[src/rtl/merge_tree_drain_pkg.sv]
// Shared definitions for the merge-tree drain: key/line geometry, sentinel and FSM encodings.
package merge_tree_drain_pkg;

    localparam int unsigned W      = 32;
    localparam int unsigned LANES  = 8;
    localparam int unsigned CNT_W  = 16;
    localparam int unsigned IDX_W  = $clog2(LANES);
    localparam int unsigned LINE_W = W * LANES;

    localparam logic [W-1:0] SENTINEL = 32'hFFFF_FFFF;

    localparam logic [0:0] FILL = 1'b0;
    localparam logic [0:0] HOLD = 1'b1;

    typedef logic [W-1:0]      key_t;
    typedef logic [LINE_W-1:0] line_t;

    typedef struct packed {
        line_t            data;
        logic [LANES-1:0] keep;
        logic             last;
    } line_beat_t;

    // Run-length increment that sticks at all-ones instead of wrapping.
    function automatic logic [CNT_W-1:0] sat_inc(input logic [CNT_W-1:0] c);
        return (c == '1) ? c : c + CNT_W'(1);
    endfunction

endpackage

[src/rtl/merge_tree_drain_if.sv]
// Root-FIFO pop port plus packed-line valid/ready port of the merge-tree drain.
interface merge_tree_drain_if;
    import merge_tree_drain_pkg::*;

    key_t             tree_dout;
    logic             tree_empty;
    logic             tree_deq;
    line_t            out_data;
    logic [LANES-1:0] out_keep;
    logic             out_valid;
    logic             out_ready;
    logic             out_last;

    modport master (
        input  tree_dout, tree_empty, out_ready,
        output tree_deq, out_data, out_keep, out_valid, out_last
    );

    modport slave (
        output tree_dout, tree_empty, out_ready,
        input  tree_deq, out_data, out_keep, out_valid, out_last
    );

endinterface

[src/rtl/merge_tree_drain.sv]
// Drains sorted keys from the merge-tree root FIFO, packs them MSB-first into lines,
// tracks run length at the end-of-run sentinel and flags out-of-order keys.
module merge_tree_drain
    import merge_tree_drain_pkg::*;
(
    input  logic               clk,
    input  logic               rst,
    merge_tree_drain_if.master bus,
    output logic [CNT_W-1:0]   run_len,
    output logic               run_done,
    output logic               order_err
);

    logic [0:0]       state;
    logic [0:0]       state_nxt;
    logic             pop;
    logic             pop_key;
    logic             pop_sent;
    logic             accept;
    logic [IDX_W-1:0] idx;
    logic [CNT_W-1:0] count;
    key_t             prev;
    logic             have_prev;
    line_beat_t       beat;
    logic [LANES-1:0] lane_we;
    logic [LANES-1:0] lane_fill;

    always_ff @(posedge clk) begin
        if (rst) state <= FILL;
        else     state <= state_nxt;
    end

    // Pop only while filling; a line closes on the last lane or on the sentinel.
    always_comb begin
        state_nxt = state;
        pop       = 1'b0;
        accept    = 1'b0;
        case (state)
            FILL: begin
                pop = !bus.tree_empty && !rst;
                if (pop && (bus.tree_dout == SENTINEL || idx == IDX_W'(LANES - 1)))
                    state_nxt = HOLD;
            end
            HOLD: begin
                accept = bus.out_ready;
                if (accept) state_nxt = FILL;
            end
            default: state_nxt = FILL;
        endcase
    end

    assign pop_key  = pop && (bus.tree_dout != SENTINEL);
    assign pop_sent = pop && (bus.tree_dout == SENTINEL);

    // Lane i takes the key when it is the current slot, or sentinel padding from idx upward.
    always_comb begin
        lane_we   = '0;
        lane_fill = '0;
        for (int unsigned i = 0; i < LANES; i++) begin
            lane_we[i]   = pop_key && (idx == IDX_W'(i));
            lane_fill[i] = pop_sent && (IDX_W'(i) >= idx);
        end
    end

    always_ff @(posedge clk) begin
        if (rst) begin
            beat      <= '0;
            idx       <= '0;
            count     <= '0;
            prev      <= '0;
            have_prev <= 1'b0;
            run_len   <= '0;
            run_done  <= 1'b0;
            order_err <= 1'b0;
        end else begin
            run_done <= accept && beat.last;

            for (int unsigned i = 0; i < LANES; i++) begin
                if (lane_we[i]) begin
                    beat.data[W*(LANES-i)-1 -: W] <= bus.tree_dout;
                    beat.keep[LANES-1-i]          <= 1'b1;
                end else if (lane_fill[i]) begin
                    beat.data[W*(LANES-i)-1 -: W] <= SENTINEL;
                    beat.keep[LANES-1-i]          <= 1'b0;
                end
            end

            if (pop_key) begin
                idx       <= idx + IDX_W'(1);
                count     <= sat_inc(count);
                prev      <= bus.tree_dout;
                have_prev <= 1'b1;
                if (have_prev && (bus.tree_dout < prev)) order_err <= 1'b1;
            end

            if (pop_sent) beat.last <= 1'b1;

            if (accept) begin
                idx       <= '0;
                beat.keep <= '0;
                beat.last <= 1'b0;
                if (beat.last) begin
                    run_len   <= count;
                    count     <= '0;
                    have_prev <= 1'b0;
                end
            end
        end
    end

    assign bus.tree_deq  = pop;
    assign bus.out_valid = (state == HOLD);
    assign bus.out_data  = beat.data;
    assign bus.out_keep  = beat.keep;
    assign bus.out_last  = beat.last;

endmodule
[src/flat_wrapper.sv]
// flat-port wrapper written by rule: the top's interface ports become plain ports
module merge_tree_drain_flat import merge_tree_drain_pkg::*;
  (clk, rst, run_len, run_done, order_err, bus_tree_dout, bus_tree_empty, bus_out_ready, bus_tree_deq, bus_out_data, bus_out_keep, bus_out_valid, bus_out_last);
  merge_tree_drain_if bus_i ();
  input  logic clk;
  input  logic rst;
  output logic [CNT_W-1:0] run_len;
  output logic run_done;
  output logic order_err;
  input wire logic [$bits(bus_i.tree_dout)-1:0] bus_tree_dout;
  input wire logic [$bits(bus_i.tree_empty)-1:0] bus_tree_empty;
  input wire logic [$bits(bus_i.out_ready)-1:0] bus_out_ready;
  output wire logic [$bits(bus_i.tree_deq)-1:0] bus_tree_deq;
  output wire logic [$bits(bus_i.out_data)-1:0] bus_out_data;
  output wire logic [$bits(bus_i.out_keep)-1:0] bus_out_keep;
  output wire logic [$bits(bus_i.out_valid)-1:0] bus_out_valid;
  output wire logic [$bits(bus_i.out_last)-1:0] bus_out_last;
  assign bus_i.tree_dout = bus_tree_dout;
  assign bus_i.tree_empty = bus_tree_empty;
  assign bus_i.out_ready = bus_out_ready;
  assign bus_tree_deq = bus_i.tree_deq;
  assign bus_out_data = bus_i.out_data;
  assign bus_out_keep = bus_i.out_keep;
  assign bus_out_valid = bus_i.out_valid;
  assign bus_out_last = bus_i.out_last;
  merge_tree_drain u_core (.clk(clk), .rst(rst), .bus(bus_i), .run_len(run_len), .run_done(run_done), .order_err(order_err));
endmodule
[config.mk]
export PLATFORM = ihp-sg13g2
export DESIGN_NAME = merge_tree_drain_flat
export DESIGN_NICKNAME = d
export VERILOG_FILES = /design/src/rtl/merge_tree_drain_pkg.sv /design/src/rtl/merge_tree_drain_if.sv /design/src/rtl/merge_tree_drain.sv /design/src/flat_wrapper.sv
export SDC_FILE = /design/constraint.sdc
export NUM_CORES = 1
export LEC_CHECK = 0
export ABC_CLOCK_PERIOD_IN_PS = 3000
export BUFFER_PORTS_ARGS = -buffer_cell sg13g2_buf_1
export CAP_MARGIN = 20
export CORE_MARGIN = 20
export CORE_UTILIZATION = 55
export CTS_BUF_LIST = sg13g2_buf_2
export CTS_CLUSTER_SIZE = 8
export DETAILED_ROUTE_END_ITERATION = 16
export PLACE_DENSITY = 0.83
export SYNTH_ARGS = -nofsm -noshare
export SYNTH_HDL_FRONTEND = slang
export SYNTH_SLANG_ARGS = --single-unit
[constraint.sdc]
create_clock -name clk -period 3 [get_ports clk]
set_clock_uncertainty 0.15 [all_clocks]
set_input_delay 0.75 -clock clk [delete_from_list [all_inputs] [get_ports clk]]
set_output_delay 0.75 -clock clk [all_outputs]
set_load 0.005 [all_outputs]
[ihp-sg13g2_excerpts/config.mk]
# Excerpt of ihp-sg13g2/config.mk
# A value set with ?= is a default, which the design's own settings replace.
export DONT_USE_CELLS += \
sg13g2_lgcp_1 \
sg13g2_sighold \
sg13g2_slgcp_1 \
sg13g2_dfrbp_2
export MIN_ROUTING_LAYER    ?= Metal2
export MAX_ROUTING_LAYER    ?= Metal5
[ihp-sg13g2_excerpts/tech.lef]
# Excerpt of ihp-sg13g2/lef/sg13g2_tech.lef
LAYER Metal2
  TYPE ROUTING ;
  DIRECTION VERTICAL ;
  PITCH 0.48 ;
  WIDTH 0.20 ;
END Metal2
LAYER Metal3
  TYPE ROUTING ;
  DIRECTION HORIZONTAL ;
  PITCH 0.42 ;
  WIDTH 0.20 ;
END Metal3
LAYER Metal4
  TYPE ROUTING ;
  DIRECTION VERTICAL ;
  PITCH 0.48 ;
  WIDTH 0.20 ;
END Metal4
LAYER Metal5
  TYPE ROUTING ;
  DIRECTION HORIZONTAL ;
  PITCH 0.42 ;
  WIDTH 0.20 ;
END Metal5
# Excerpt of ihp-sg13g2/lef/sg13g2_stdcell.lef
SITE CoreSite
  CLASS CORE ;
  SIZE 0.48 BY 3.78 ;
END CoreSite
[ihp-sg13g2_excerpts/setRC.tcl]
# Excerpt of ihp-sg13g2/setRC.tcl
# kohm/um and pF/um, for estimates until the routed wires are extracted.
set_layer_rc -layer Metal2 -resistance 2.53519E-03 -capacitance 1.69121E-04
set_layer_rc -layer Metal3 -resistance 1.54329E-03 -capacitance 1.82832E-04
set_layer_rc -layer Metal4 -resistance 6.31424E-04 -capacitance 1.66454E-04
set_layer_rc -layer Metal5 -resistance 6.84051E-04 -capacitance 8.57431E-05
set_wire_rc -signal -resistance 2.07259E-03 -capacitance 1.73072E-04
set_wire_rc -clock -resistance 2.48603E-03 -capacitance 1.44812E-04
[ihp-sg13g2_excerpts/cells.lib]
/* Parts of the Liberty data used for synthesis and timing (excerpt, values as in the source).
   Cells: for some kinds of gate, the type with the most total area after synthesis (run 1). It also
   covers part of the worst setup path after layout (run 1). Some of that path's arcs have their
   delay table, with only the index points near the path's slews and loads. Of an arc's conditions,
   only those that set its delay on the path are kept. Further tables are examples, with their first
   few index points only. Everything else is left out. */
/* ihp-sg13g2/lib/sg13g2_stdcell_typ_1p20V_25C.lib */
library (sg13g2_stdcell_typ_1p20V_25C) {
  delay_model : table_lookup;
  capacitive_load_unit (1,pf);
  leakage_power_unit : "1pW";
  time_unit : "1ns";
  voltage_unit : "1V";
  input_threshold_pct_fall : 50;
  input_threshold_pct_rise : 50;
  nom_temperature : 25;
  nom_voltage : 1.2;
  output_threshold_pct_fall : 50;
  output_threshold_pct_rise : 50;
  slew_lower_threshold_pct_fall : 20;
  slew_lower_threshold_pct_rise : 20;
  slew_upper_threshold_pct_fall : 80;
  slew_upper_threshold_pct_rise : 80;
  operating_conditions (sg13g2_stdcell_typ_1p20V_25C) {
    process : 1;
    temperature : 25;
    voltage : 1.2;
  }
  lu_table_template (TIMING_DELAY_7x7ds1) {
    variable_1 : input_net_transition;
    variable_2 : total_output_net_capacitance;
  }
  power_lut_template (passive_POWER_7x1ds1) {
    variable_1 : input_transition_time;
  }
  cell (sg13g2_a21oi_1) {
    area : 9.072;
    pin (Y) {
      direction : "output";
      function : "!((A1*A2)+B1)";
      max_capacitance : 0.3;
      timing () {
        related_pin : "A1";
        timing_sense : negative_unate;
        timing_type : combinational;
        cell_fall (TIMING_DELAY_7x7ds1) {
          index_1 ("0.174, 0.3294");
          index_2 ("0.0234, 0.039");
          values ( \
            "0.213236, 0.281434", \
            "0.271752, 0.351187" \
          );
        }
      }
    }
    pin (A1) {
      direction : "input";
      capacitance : 0.00301392;
    }
    pin (A2) {
      direction : "input";
      capacitance : 0.00304949;
    }
    pin (B1) {
      direction : "input";
      capacitance : 0.00287829;
    }
  }
  cell (sg13g2_a221oi_1) {
    area : 14.5152;
    cell_leakage_power : 157.856;
    pin (Y) {
      direction : "output";
      function : "!((A1*A2)+(B1*B2)+C1)";
      max_capacitance : 0.3;
      timing () {
        related_pin : "B1";
        timing_sense : negative_unate;
        timing_type : combinational;
        when : "(A1 * !A2 * B2 * !C1)";
        cell_rise (TIMING_DELAY_7x7ds1) {
          index_1 ("0.0966, 0.174");
          index_2 ("0.001, 0.0234");
          values ( \
            "0.122105, 0.32595", \
            "0.141586, 0.351917" \
          );
        }
      }
    }
    pin (A1) {
      direction : "input";
      capacitance : 0.00296655;
    }
    pin (A2) {
      direction : "input";
      capacitance : 0.00300247;
    }
    pin (B1) {
      direction : "input";
      capacitance : 0.00292453;
    }
    pin (B2) {
      direction : "input";
      capacitance : 0.00302059;
    }
    pin (C1) {
      direction : "input";
      capacitance : 0.0028559;
    }
  }
  cell (sg13g2_and2_1) {
    area : 9.072;
    pin (X) {
      direction : "output";
      function : "(A*B)";
      max_capacitance : 0.3;
      timing () {
        related_pin : "A";
        timing_sense : positive_unate;
        timing_type : combinational;
        cell_fall (TIMING_DELAY_7x7ds1) {
          index_1 ("0.0186, 0.0966, 0.174");
          index_2 ("0.039, 0.0648");
          values ( \
            "0.147222, 0.204624", \
            "0.182314, 0.239771", \
            "0.205039, 0.262522" \
          );
        }
      }
    }
    pin (A) {
      direction : "input";
      capacitance : 0.00254256;
    }
    pin (B) {
      direction : "input";
      capacitance : 0.00253612;
    }
  }
  cell (sg13g2_buf_1) {
    area : 7.2576;
    pin (X) {
      direction : "output";
      function : "A";
      max_capacitance : 0.3;
      timing () {
        related_pin : "A";
        timing_sense : positive_unate;
        timing_type : combinational;
        cell_rise (TIMING_DELAY_7x7ds1) {
          index_1 ("0.0186, 0.0966");
          index_2 ("0.0234, 0.039, 0.0648");
          values ( \
            "0.115315, 0.158891, 0.230819", \
            "0.149228, 0.192875, 0.26469" \
          );
        }
      }
    }
    pin (A) {
      direction : "input";
      capacitance : 0.00226339;
    }
  }
  cell (sg13g2_dfrbpq_1) {
    area : 48.9888;
    cell_leakage_power : 510.516;
    pin (Q) {
      direction : "output";
      function : "IQ";
      max_capacitance : 0.3;
    }
    pin (CLK) {
      direction : "input";
      capacitance : 0.00276968;
      internal_power () {
        rise_power (passive_POWER_7x1ds1) {
          index_1 ("0.0186, 0.0966, 0.174");
          values ( \
            "0.0110468, 0.0106605, 0.0106869" \
          );
        }
      }
    }
    pin (D) {
      direction : "input";
      capacitance : 0.00141962;
    }
    pin (RESET_B) {
      direction : "input";
      capacitance : 0.00508666;
    }
    ff (IQ,IQN) {
      clear : "RESET_B'";
      clocked_on : "CLK";
      next_state : "D";
    }
  }
  cell (sg13g2_nand4_1) {
    area : 10.8864;
    pin (Y) {
      direction : "output";
      function : "!(A*B*C*D)";
      max_capacitance : 0.3;
      timing () {
        related_pin : "A";
        timing_sense : negative_unate;
        timing_type : combinational;
        cell_fall (TIMING_DELAY_7x7ds1) {
          index_1 ("0.174, 0.3294");
          index_2 ("0.001, 0.0234, 0.039");
          values ( \
            "0.101703, 0.302745, 0.426483", \
            "0.128065, 0.362824, 0.492718" \
          );
        }
      }
    }
    pin (A) {
      direction : "input";
      capacitance : 0.00287103;
    }
    pin (B) {
      direction : "input";
      capacitance : 0.00301034;
    }
    pin (C) {
      direction : "input";
      capacitance : 0.00302907;
    }
    pin (D) {
      direction : "input";
      capacitance : 0.00299934;
    }
  }
  cell (sg13g2_nor2_1) {
    area : 7.2576;
    cell_leakage_power : 82.9235;
    pin (Y) {
      direction : "output";
      function : "!(A+B)";
      max_capacitance : 0.3;
    }
    pin (A) {
      direction : "input";
      capacitance : 0.00304068;
    }
    pin (B) {
      direction : "input";
      capacitance : 0.00291906;
    }
  }
  cell (sg13g2_nor4_2) {
    area : 21.7728;
    pin (Y) {
      direction : "output";
      function : "!(A+B+C+D)";
      max_capacitance : 0.6;
      timing () {
        related_pin : "A";
        timing_sense : negative_unate;
        timing_type : combinational;
        cell_rise (TIMING_DELAY_7x7ds1) {
          index_1 ("0.0966, 0.174, 0.3294");
          index_2 ("0.001, 0.0468");
          values ( \
            "0.13666, 0.41212", \
            "0.153314, 0.431654", \
            "0.175937, 0.465974" \
          );
        }
      }
    }
    pin (A) {
      direction : "input";
      capacitance : 0.00575888;
    }
    pin (B) {
      direction : "input";
      capacitance : 0.00571716;
    }
    pin (C) {
      direction : "input";
      capacitance : 0.00567206;
    }
    pin (D) {
      direction : "input";
      capacitance : 0.00553397;
    }
  }
}
* Yosys cells after proc, flatten, opt, wreduce, memory -nomap -nowiden
Cells that the tools add are included.
** Storage, ports and cells
- Flip-flop bits (word level) :: 336
- Input port bits :: 36
- Output and inout bits :: 285
** Operators by class
- $add $sub $neg :: 2
- Magnitude comparators :: 8
- Equality and inequality tests :: 10
- Mux-type cells :: 44
- Bitwise gates (word level) :: 1
- Reduce and logical (&&, ||, !) cells :: 36
** Operators by type and width (number)
- $mux 32 :: 16
- $mux 16 :: 4
- $eq 32x32->1 const B :: 1
- $lt 32x32->1 :: 1
- $ne 32x32->1 const B :: 1
- $mux 1 :: 23
- $logic_and 1x1->1 :: 21
- $add 16x1->16 const B :: 1
- $eq 16x16->1 const B :: 1
- $reduce_bool 2->1 :: 8
- $eq 3x3->1 const B :: 4
- $ge 3x3->1 const A :: 3
- $eq 3x2->1 const B :: 2
- $ge 1x3->1 const A :: 2
- $ge 2x3->1 const A :: 2
- $reduce_and 2->1 :: 2
- $add 3x1->3 const B :: 1
- $eq 3x1->1 const B :: 1
- $logic_not 3->1 :: 1
- $logic_not 1->1 :: 2
- $pmux 1 s2 :: 1
- $reduce_or 2->1 :: 1
- $logic_or 1x1->1 :: 1
- $not 1->1 :: 1

* Logic depth before layout (Yosys ltp)
Gate-level depths: netlist (run 1).
- Depth after elaboration :: 7
- Depth in mapped cells :: 10

* Worst setup path after synthesis (run 1)
Ideal clock, no wire load.
- Kind :: in2reg
- Start :: input bus_tree_dout[2]
- End :: register u_core.beat, in the netlist u_core.bus.out_data[100]
- Setup time :: 138 ps
- Arrival :: 1799 ps
- Setup slack :: 914 ps
- Stages on the path :: 9
- Buffers on the path :: 4
- Path through :: buf_4 nand4_1 nor4_2 a21oi_1 buf_4 and2_1 buf_8 buf_16 a221oi_1
** Between the ends
- Word-level cells in the longest chain between the ends :: 4
- Elaborated cells between the ends (all ways) :: 8
- Classes of those cells :: 2 x eq/ne; 1 x mux; 5 x reduce/logical
** RTL lines
- start, declared :: line flat_wrapper.sv:10 : input wire logic [$bits(bus_i.tree_dout)-1:0] bus_tree_dout;
- $ne 32x32->1 / $eq 32x32->1 (equally long branches) :: line merge_tree_drain.sv:52, merge_tree_drain.sv:53
- $logic_and 1x1->1, on equally long branches :: line merge_tree_drain.sv:52, merge_tree_drain.sv:53
- $logic_and 1x1->1, on equally long branches :: line merge_tree_drain.sv:60, merge_tree_drain.sv:61
- $mux 32 / $reduce_bool 2->1 (equally long branches)
- end, declared :: line merge_tree_drain.sv:24 : line_beat_t beat;
Several ways; a longest one is shown, not always the timed one.
A chain may end at the register's enable or synchronous reset.

* Final worst setup path (run 1)
- Start :: input bus_tree_dout[22]
- End :: register u_core.beat, in the netlist u_core.bus.out_data[37]
Same word-level chain as after synthesis.

* Use of the excerpt's cells after synthesis (run 1)
** Instances and area
- dfrbpq_1 :: number 336, total area 16460.2 um^2
- nor2_1 :: number 306, total area 2220.8 um^2
- a221oi_1 :: number 105, total area 1524.1 um^2
- a21oi_1 :: number 64, total area 580.6 um^2
- buf_1 :: number 64, total area 464.5 um^2
- nand4_1 :: number 18, total area 196.0 um^2
- and2_1 :: number 10, total area 90.7 um^2
- nor4_2 :: number 2, total area 43.5 um^2
- types not in the excerpt (28) :: number 699, total area 6707.2 um^2
- all cells :: number 1604, total area 28287.7 um^2

* Cell delays on the worst setup path of the routed design (run 1)
Loads are pin plus wire capacitance. Wire resistance can move a delay away from a plain table lookup.
** Start of the path
- Kind :: in2reg
- Arrival at the input port :: 0.7500 ns
** Arc by arc
- buf_1 :: pins A to X, edge in and out rise to rise, wire delay to the input 0.0000 ns, slew at the input 0.0001 ns, load 0.0557 pF, cell delay 0.1961 ns
- nand4_1 :: pins A to Y, edge in and out rise to fall, wire delay to the input 0.0022 ns, slew at the input 0.2312 ns, load 0.0177 pF, cell delay 0.2705 ns
- nor4_2 :: pins A to Y, edge in and out fall to rise, wire delay to the input 0.0003 ns, slew at the input 0.2458 ns, load 0.0201 pF, cell delay 0.2821 ns
- a21oi_1 :: pins A1 to Y, edge in and out rise to fall, wire delay to the input 0.0001 ns, slew at the input 0.2318 ns, load 0.0294 pF, cell delay 0.2627 ns
- buf_1 :: pins A to X, edge in and out fall to fall, wire delay to the input 0.0004 ns, slew at the input 0.2097 ns, load 0.0452 pF, cell delay 0.2188 ns
- and2_1 :: pins A to X, edge in and out fall to fall, wire delay to the input 0.0005 ns, slew at the input 0.1457 ns, load 0.0479 pF, cell delay 0.2158 ns
- buf_1 :: pins A to X, edge in and out fall to fall, wire delay to the input 0.0015 ns, slew at the input 0.1534 ns, load 0.0368 pF, cell delay 0.1877 ns
- a221oi_1 :: pins B1 to Y, edge in and out fall to rise, wire delay to the input 0.0003 ns, slew at the input 0.1201 ns, load 0.0045 pF, cell delay 0.1600 ns
** At the end point
- Arrival :: 2.5490 ns
- Data required time :: 3.1841 ns
- Setup slack :: 0.6351 ns

==> metrics, run 1 <==
setup_tns 0 ps; total CTS buffers a little under 100; DR pass1 iterations 5; clk root buf sg13g2_buf_2; Num Clock Sinks roughly 340; number of max-fanout violations in the final report 1; Critical Path RT 3180 ps; height of the die approximately 270 µm; layer with the highest usage after global routing Metal2; final critical delay including setup and external delays 2360 ps; Antenna Nets Post-Route 0; Metal3 capacity usage during global routing 0.193; DRC violations left 0; post-route worst hold slack 159 ps; # setup viols final 0; arrival time of the worst setup path roughly 2600 ps; floorplan die area 0.0712 mm²; unrepaired setup endpoints after global routing no; Via-to-Cell Ratio 5.70; overall die width 267 µm; Max IR drop VDD 2.62 mV; maximum clock rate approximately 0.42 GHz; final cycle utilization of the critical path 0.788; violated checks fanout limit; Post-DP HPWL ~56000 µm; Resized Gates After CTS 0; sequential share of the synthesized area 0.582; mean post-synth cell area 17.6 µm²; layout-stage area growth over the synthesis result 19.1%; initial standard-cell utilization of the core 0.560; number of synthesis warnings 1; type of the setup path with the least slack primary input to register; Hold Crit Class register to register; max-capacitance violation count 0; number of hold violations in the final report 0; global-route track usage on Metal4 0.00843; worst slew margin relative to its limit 0.799; placed cell areas around 0.033 mm²; Final Net Count 2440; Tightest Pin Transition 504 ps; number of global-route vias before repair 13800; hold_buf cts 0; outcome finished, violations left; category of the worst setup path capture point register; number of port buffers between 300 and 400; final standard cell count with taps included and fillers excluded 2448; overall track demand over capacity in global routing 0.125; global-route Metal2 utilization 0.310; well-tap cell count 0; dpl cells around 2300; Max Buffers Root-to-Sink 3; clock latency reported for the late side of the worst-skew pair ~500 ps; pin count of the biggest net entering global routing 17; count of pins over their slew limit 0; antenna diode instance count 0; largest fanout on the critical path 8; clock tree from TritonCTS done; count of boundary I/O pins 321; ratio of cells with drive above 1 in the final layout 0.0564; total number of H-tree levels 4; unique cell type count in the Yosys netlist 36; setup fix buffers added after clock tree synthesis 0; num rows 59; Lkg Pwr 1190 nW; number of antenna violations at the first check in global routing 0; top flip-flop cell by instance count after synthesis sg13g2_dfrbpq_1; WL final 69200 µm; Synth Cell Area approximately 0.028 mm²; number of standard cells after synthesis roughly 1600; DR iter-0 viols 900; wire length of the first global-routing pass 104000 µm; total power density per cell area 249 mW/mm²; synthesis-stage register bit count 336; gr ovfl total 0; last weighted congestion value of the routability-driven placer 0.596; Setup crit start kind primary input; routed length per instance roughly 28 µm; total via count after detailed routing between 10000 and 15000; core area 0.0505 mm²; post-route cell area 0.0337 mm²; CTS clock-pin slew for the worst setup and hold paths 50 ps
==> cells in the final DEF (no fill, tap or decap), types with 30 or more instances in the layout <==
cell	n
sg13g2_buf_2	109
sg13g2_inv_1	193
sg13g2_nand2b_1	30
sg13g2_nor3_1	210
sg13g2_nand2_1	83
sg13g2_tiehi	336
sg13g2_a21oi_1	64
sg13g2_a221oi_1	105
sg13g2_dfrbpq_1	336
sg13g2_buf_1	499
sg13g2_nor2_1	306
==> synthesized netlist by cell type, types with 4 or more instances <==
cell type	instances	area (µm²)
sg13g2_and2_1	10	90.7
sg13g2_nor2_1	306	2220
sg13g2_buf_8	39	920
sg13g2_and4_1	9	131
sg13g2_dfrbpq_1	336	16500
sg13g2_xor2_1	4	58.1
sg13g2_xnor2_1	8	116
sg13g2_a22oi_1	17	184
sg13g2_buf_1	64	464
sg13g2_a221oi_1	105	1520
sg13g2_nand3b_1	4	50.8
sg13g2_nand4_1	18	196
sg13g2_nand2_1	83	602
sg13g2_nand3_1	13	118
sg13g2_nand2b_1	30	272
sg13g2_nor3_1	210	1910
sg13g2_nor2b_1	22	200
sg13g2_buf_4	28	406
sg13g2_a21oi_1	64	581
sg13g2_inv_1	155	844
sg13g2_buf_2	22	200
sg13g2_o21ai_1	22	200
sg13g2_and3_1	9	114
==> worst paths after layout <==
kind	depth (start not counted)	slack, ps	to	start
setup / recovery	8	640	u_core.bus.out_data[37]	bus_tree_dout[22]
hold / removal	2	160	u_core.bus.out_data[244]	u_core.bus.out_data[244]
setup reg to reg	8	1130	u_core.bus.out_data[230]	u_core.bus.out_valid
hold reg to reg	2	160	u_core.bus.out_data[244]	u_core.bus.out_data[244]
==> metal layers <==
metal	up-vias	part of all wire	wire length, µm
Metal1	6938	-	-
Metal4	4	0.052	3570
Metal5	-	0.00094	65
Metal3	475	0.43	30100
Metal2	6541	0.51	35500
==> cells by family (layout without fill, tap and decap cells) <==
group | after synthesis | count (layout) | share of synthesized area
simple gates | 729 | 729 | 0.216
flops | 336 | 336 | 0.582
buf+inv | 312 | 821 | 0.105
compound gates | 214 | 214 | 0.0909
xor+xnor | 12 | 12 | 0.00616
other cells | 1 | 336 | 0.000257
==> worst max-delay path, cell delays in order <==
cell and delay, ps:
sg13g2_buf_1 200, sg13g2_nand4_1 270, sg13g2_nor4_2 280, sg13g2_a21oi_1 260
sg13g2_buf_1 220, sg13g2_and2_1 220, sg13g2_buf_1 190, sg13g2_a221oi_1 160
==> power breakdown <==
part / switching (mW) / internal (mW) / total [mW]
combinational: 0.294 / 0.110 / 0.405
clock: 1.14 / 0.684 / 1.83
sequential: 0.0316 / 6.11 / 6.15
==> registers in the layout, summed over array words and instances, names as in the netlist <==
signal	flops
u_core.have_prev	1
u_core.idx	3
u_core.prev	32
u_core.bus.out_data	256
u_core.count	16
u_core.run_done	1
u_core.bus.out_last	1
u_core.bus.out_valid	1
u_core.order_err	1
u_core.run_len	16
u_core.bus.out_keep	8
==> final cells by class <==
| type | instances | area (µm²) |
|---|---|---|
| Inverter | 156 | 851 |
| Fill cell | 2495 | 16800 |
| Clock buffer | 97 | 880 |
| Timing Repair Buffer | 522 | 3960 |
| Tie cell | 336 | 2440 |
| Multi-Input combinational cell | 955 | 8840 |
| Clock inverter | 46 | 265 |
| Sequential cell | 336 | 16500 |
==> metrics by stage <==
step                       util  power [mW]  worst slack, ps
after floorplan               -        6.51              914
after global placement    0.644        6.63              312
after detailed placement  0.644        6.64              183
after CTS                 0.667        8.34              694
after global routing      0.667        8.60              560
final                     0.667        8.38              635
Note: power is estimated with default switching activity, not from simulation.
==> inputs of run 2 (changes only) <==
ABC_CLOCK_PERIOD_IN_PS = 2140   (was 3000)
CORE_UTILIZATION = 51   (was 55)
PLACE_DENSITY = 0.81   (was 0.83)
clock period = 2.14 ns   (was 3 ns; I/O delays follow)
==> run 2 against run 1 <==
Effect of this change: the flow still finishes with violations (fanout limit); sequential power rose by 40%; wire length is 2.3% higher; register-to-register slack got worse by 620 ps; sequential share of layout area fell by 1.9 points; total power is 41% higher; clock-buffer cell count did not move; utilization down 2.0 points; critical path depth fell by 4; setup slack lost 390 ps; non-clock buffer count up 53; flip-flop and latch count did not move; first-iteration DRC count shrank 14%.
==> metrics, run 2 (synthesis results as in run 1) <==
Worst Reg-to-Reg Cells 9 (was 8); number of global-route vias before repair 13900 (was 13800); clock tree from TritonCTS done (unchanged); highest-count cells in the layout ignoring fill and taps sg13g2_buf_1, sg13g2_dfrbpq_1, sg13g2_tiehi, sg13g2_nor2_1, sg13g2_nor3_1 (unchanged); total power density per cell area 337 mW/mm² (was 249 mW/mm²); outcome finished, violations left (unchanged); num rows 61 (was 59); worst slew margin relative to its limit 0.837 (was 0.799); wire length of the first global-routing pass 105000 µm (was 104000 µm); CTS clock-pin slew for the worst setup and hold paths 60 ps (was 50 ps); number of port buffers 320 (unchanged); total CTS buffers 97 (unchanged); core area 0.0542 mm² (was 0.0505 mm²); routed length per instance 28.2 µm (was 28.3 µm); Fill cells 2699 (was 2495); type of the setup path with the least slack register to output pin (was primary input to register); height of the die 276 µm (was 267 µm); Antenna Nets Post-Route 0 (unchanged); number of hold violations in the final report 0 (unchanged); Lkg Pwr 1370 nW (was 1190 nW); global-route track usage on Metal4 0.00445 (was 0.00843); antenna diode instance count 0 (unchanged); category of the worst setup path capture point output pin (was register); initial standard-cell utilization of the core 0.522 (was 0.560); Setup crit start kind register (was primary input); DRC violations left 0 (unchanged); total routed wire length on the Metal2 layer 37100 µm (was 35500 µm); count of boundary I/O pins 321 (unchanged); total number of H-tree levels 4 (unchanged); most common library cell in the layout ignoring fill and taps sg13g2_buf_1 (unchanged); Endpoint, Worst Hold u_core.prev[8] (was u_core.bus.out_data[244]); Worst Hold Launch bus_tree_dout[8] (was u_core.bus.out_data[244]); pin count of the biggest net entering global routing 17 (unchanged); final critical delay including setup and external delays between 1500 and 2000 ps; gr ovfl total 0 (unchanged); flop2flop setup slack 510 ps (was 1130 ps); layer with the highest usage after global routing Metal2 (unchanged); Post-DP HPWL 56600 µm (was 55900 µm); number of max-fanout violations in the final report 1 (unchanged); DR iter-0 viols 771 (was 900); overall track demand over capacity in global routing 0.119 (was 0.125); setup fix buffers added after clock tree synthesis 0 (unchanged); final cycle utilization of the critical path 0.886; unrepaired setup endpoints after global routing no (unchanged); Critical Path RT 1450 ps (was 3180 ps); Final Net Count 2493 (was 2440); Num Clock Sinks 336 (unchanged); Tightest Pin Transition 409 ps (was 504 ps); Resized Gates After CTS 0 (unchanged); Metal3 capacity usage during global routing 0.182 (was 0.193); largest fanout on the critical path 5 (was 8); max-capacitance violation count 0 (unchanged); clock latency reported for the late side of the worst-skew pair 510 ps (was 490 ps); Max Buffers Root-to-Sink 3 (unchanged); total via count after detailed routing 14100 (was 14000); ratio of cells with drive above 1 in the final layout 0.0866 (was 0.0564); arrival time of the worst setup path 1210 ps (was 2550 ps); Via-to-Cell Ratio 5.62 (was 5.70); Detail Route Metal4 WL 2970 µm (was 3570 µm); Max IR drop VDD 7.37 mV (was 2.62 mV); clk root buf sg13g2_buf_2 (unchanged); WL final 70800 µm (was 69200 µm); global-route Metal2 utilization 0.302 (was 0.310); Hold Crit Class primary input to register (was register to register); Worst R2R Start u_core.bus.out_valid (unchanged); number of antenna violations at the first check in global routing 1 (was 0); # setup viols final 0 (unchanged); last weighted congestion value of the routability-driven placer 0.576 (was 0.596); end of the worst register-to-register path u_core.bus.out_data[240] (was u_core.bus.out_data[230]); DR pass1 iterations 4 (was 5); count of pins over their slew limit 0 (unchanged); maximum clock rate approximately 0.53 GHz; final standard cell count with taps included and fillers excluded 2507 (was 2448); hold_buf cts 0 (unchanged); post-route worst hold slack 130 ps (was 159 ps); dpl cells 2358 (was 2305); Metal3 Wirelength 30500 µm (was 30100 µm); overall die width 276 µm (was 267 µm); floorplan die area 0.0759 mm² (was 0.0712 mm²); layout-stage area growth over the synthesis result 24.0% (was 19.1%); cell depth of the worst min-delay path 3 (was 2); well-tap cell count 0 (unchanged); violated checks fanout limit (unchanged); setup_tns 0 ps (unchanged); Largest register FFs 256 (unchanged)
[run 2: layer usage]
| metal | up-vias | share of wire |
|---|---|---|
| Metal2 | 6564 | 0.52 |
| Metal1 | 7059 | - |
| Metal3 | 443 | 0.43 |
| Metal5 | - | 0.0021 |
| Metal4 | 11 | 0.042 |
[run 2: worst max path at each step]
stage,from,end,cells past startpoint
after floorplan,bus_tree_dout[2],u_core.bus.out_data[100],9
after global placement,bus_tree_dout[15],u_core.bus.out_data[219],10
after detailed placement,bus_tree_dout[15],u_core.bus.out_data[93],10
after CTS,bus_tree_dout[15],u_core.bus.out_data[93],10
after global routing,u_core.bus.out_valid,bus_tree_deq,4
final,u_core.bus.out_valid,bus_tree_deq,4
[run 2: critical path, stage by stage (launching register included)]
cell	delay, ps
sg13g2_dfrbpq_1	230
sg13g2_or3_1	200
sg13g2_inv_2	70
sg13g2_buf_2	120
sg13g2_buf_1	100
[run 2: where the power goes]
group	internal (mW)	total, mW	switching, mW
Clock	0.968	2.59	1.63
Combinational	0.194	0.613	0.419
Sequential	8.57	8.62	0.0476
Total	9.73	11.8	2.09
[run 2: final cells by class]
type                            count  area [µm²]  area share
Clock buffer                       97         880      0.0251
Clock inverter                     52         298     0.00849
Inverter                          156         851      0.0243
Multi-Input combinational cell    955        8840       0.252
Sequential cell                   336       16500       0.469
Tie cell                          336        2440      0.0695
Timing Repair Buffer              575        5300       0.151
[run 2: through the flow]
stage | cell area, µm² | util | worst slack (ps) | total power [mW]
2_1_floorplan | 30700 | - | 269 | 9.12
3_3_place_gp | 33900 | 0.625 | -286 | 9.34
3_5_place_dp | 33900 | 0.625 | -334 | 9.36
4_1_cts | 35100 | 0.647 | 183 | 11.8
5_1_grt | 35100 | 0.647 | 102 | 12.2
6_report | 35100 | 0.647 | 244 | 11.8
==> inputs of run 3 (changes only) <==
BUFFER_PORTS_ARGS = unset   (was -buffer_cell sg13g2_buf_1)
CORE_UTILIZATION = 55   (was 51)
DONT_BUFFER_PORTS = 1   (was unset)
PLACE_DENSITY = 0.79   (was 0.81)
==> run 3 against run 2 <==
Effect of this change: the run ends with hold timing, fanout limit unresolved; sequential share of layout area up 4.1 points; final area down 8.0%; die area down 6.2%; largest cell class unchanged; global-route usage up 0.82 points; highest routed layer unchanged; register-to-register slack worse by 160 ps.
==> metrics, run 3 (synthesis results as in run 1) <==
worst slew margin relative to its limit 0.803 (was 0.837); WL final 72500 µm (was 70800 µm); highest-count cells in the layout ignoring fill and taps sg13g2_dfrbpq_1, sg13g2_tiehi, sg13g2_nor2_1, sg13g2_nor3_1, sg13g2_inv_1 (was sg13g2_buf_1, sg13g2_dfrbpq_1, sg13g2_tiehi, sg13g2_nor2_1, sg13g2_nor3_1); DR pass1 iterations 4 (unchanged); total design power 11.9 mW (was 11.8 mW); antenna diode instance count 0 (unchanged); Via-to-Cell Ratio 6.03 (was 5.62); number of antenna violations at the first check in global routing 2 (was 1); category of the worst setup path capture point output pin (unchanged); final cycle utilization of the critical path 0.883 (was 0.886); pin count of the biggest net entering global routing 296 (was 17); total number of H-tree levels 4 (unchanged); Critical Path RT 1450 ps (about the same); Antenna Nets Post-Route 0 (unchanged); wire length of the first global-routing pass 103000 µm (was 105000 µm); number of global-route vias before repair 12300 (was 13900); portion of total power attributed to sequential cells 0.726 (was 0.729); height of the die 267 µm (was 276 µm); outcome finished, violations left (unchanged); Lkg Pwr 1290 nW (was 1370 nW); DR iter-0 viols 1026 (was 771); number of max-fanout violations in the final report 1 (unchanged); Internal Pwr Total 9.85 mW (was 9.73 mW); Post-DP HPWL 48900 µm (was 56600 µm); footprint of the multi-input gates 0.00884 mm² (unchanged); core area 0.0505 mm² (was 0.0542 mm²); sequential cell area 0.0165 mm² (unchanged); ratio of cells with drive above 1 in the final layout 0.0826 (was 0.0866); clock tree from TritonCTS done (unchanged); master of the slowest instance on the critical path sg13g2_dfrbpq_1 (unchanged); final critical delay including setup and external delays 1890 ps (was 1900 ps); net switching power figure 2.05 mW (was 2.09 mW); well-tap cell count 0 (unchanged); routed length per instance 33.8 µm (was 28.2 µm); # setup viols final 0 (unchanged); switching fraction of total power 0.172 (was 0.177); gr ovfl total 0 (unchanged); unrepaired setup endpoints after global routing no (unchanged); Hold Crit Class primary input to register (unchanged); maximum clock rate 0.529 GHz (was 0.528 GHz); arrival time of the worst setup path 1200 ps (was 1210 ps); type of the setup path with the least slack register to output pin (unchanged); Tightest Pin Transition 495 ps (was 409 ps); num rows 59 (was 61); max-capacitance violation count 0 (unchanged); clk root buf sg13g2_buf_2 (unchanged); count of boundary I/O pins 321 (unchanged); total CTS buffers 98 (was 97); violated checks hold timing, fanout limit (was fanout limit); combinational fraction of design power 0.042 (was 0.052); largest fanout on the critical path 8 (was 5); Max Buffers Root-to-Sink 3 (unchanged); DRC violations left 0 (unchanged); total via count after detailed routing 12900 (was 14100); cells traversed along the worst timing path or3_1 -> buf_1 -> inv_4 -> buf_2 (was or3_1 -> inv_2 -> buf_2 -> buf_1); layout-stage area growth over the synthesis result 14.0% (was 24.0%); clock network fraction of total power 0.233 (was 0.219); Setup crit start kind register (unchanged); overall track demand over capacity in global routing 0.127 (was 0.119); CP max stage delay 270 ps (was 230 ps); total power density per cell area 369 mW/mm² (was 337 mW/mm²); floorplan die area 0.0712 mm² (was 0.0759 mm²); number of hold violations in the final report 4 (was 0); Final Net Count 2120 (was 2493); Largest register FFs 256 (unchanged); count of pins over their slew limit 0 (unchanged); CTS clock-pin slew for the worst setup and hold paths 50 ps (was 60 ps); last weighted congestion value of the routability-driven placer 0.604 (was 0.576); overall die width 267 µm (was 276 µm); number of port buffers 0 (was 320); setup fix buffers added after clock tree synthesis 0 (unchanged); flop2flop setup slack 350 ps (was 510 ps); Max IR drop VDD 5.09 mV (was 7.37 mV); Fill cells 2502 (was 2699); initial standard-cell utilization of the core 0.560 (was 0.522); Num Clock Sinks 336 (unchanged); clock latency reported for the late side of the worst-skew pair 510 ps (about the same); post-route worst hold slack -23.1 ps (was 130 ps); final design utilization 0.639 (was 0.647)
-- run 3: cell type report --
class / instances / share of cell area
Clock buffer: 113 / 0.0318
Clock inverter: 47 / 0.00832
Inverter: 156 / 0.0265
Sequential cell: 336 / 0.510
Tie cell: 336 / 0.0756
Multi-Input combinational cell: 955 / 0.274
Timing Repair Buffer: 201 / 0.0735
-- run 3: layer usage --
layer / global-route usage / share of wire / vias up / wire [µm]
Metal1: - / - / 6309 / -
Metal4: 0.00367 / 0.047 / 10 / 3380
Metal2: 0.323 / 0.52 / 6110 / 37500
Metal3: 0.196 / 0.44 / 491 / 31600
Metal5: 0 / 0.0010 / - / 73
-- run 3: power by group through the flow --
stage | sequential [mW] | clock [mW] | combinational, mW
CTS | 8.64 | 2.72 | 0.428
global route | 8.63 | 3.00 | 0.548
floorplan | 8.75 | 0 | 0.376
global placement | 8.78 | 0 | 0.320
finish | 8.64 | 2.77 | 0.494
detailed placement | 8.78 | 0 | 0.332
-- run 3: critical path: cells and delay by family (launching register included) --
| kind | cells | cell delay, ps |
|---|---|---|
| simple gates | 1 | 180 |
| flops | 1 | 270 |
| buf+inv | 3 | 270 |
-- run 3: final timing paths --
| check | start | endpoint | cells after the start |
|---|---|---|---|
| hold reg to reg | u_core.prev[0] | u_core.prev[0] | 2 |
| hold / removal | rst | u_core.bus.out_valid | 1 |
| setup reg to reg | u_core.bus.out_valid | u_core.bus.out_data[225] | 9 |
| setup / recovery | u_core.bus.out_valid | bus_tree_deq | 4 |
-- run 3: what timing repair did --
| action | in CTS | in global routing |
|---|---|---|
| hold buffers | 43 | 25 |
| setup endpoints to repair | 0 | 1 |
| hold endpoints to repair | 126 | 79 |
| resized for setup | 0 | 2 |
-- run 3: through the flow --
stage | instance area [µm²] | worst slack, ps | cells | hold slack, ps | TNS (ps)
2_1_floorplan | 30700 | 269 | 1939 | 128 | 0
3_3_place_gp | 29900 | -112 | 1917 | 139 | -3770
3_5_place_dp | 29900 | -84.4 | 1917 | 144 | -1050
4_1_cts | 31900 | 81.7 | 2120 | 0.0464 | 0
5_1_grt | 32300 | 14.0 | 2144 | 0.529 | 0
6_report | 32300 | 250 | 2144 | -23.1 | 0
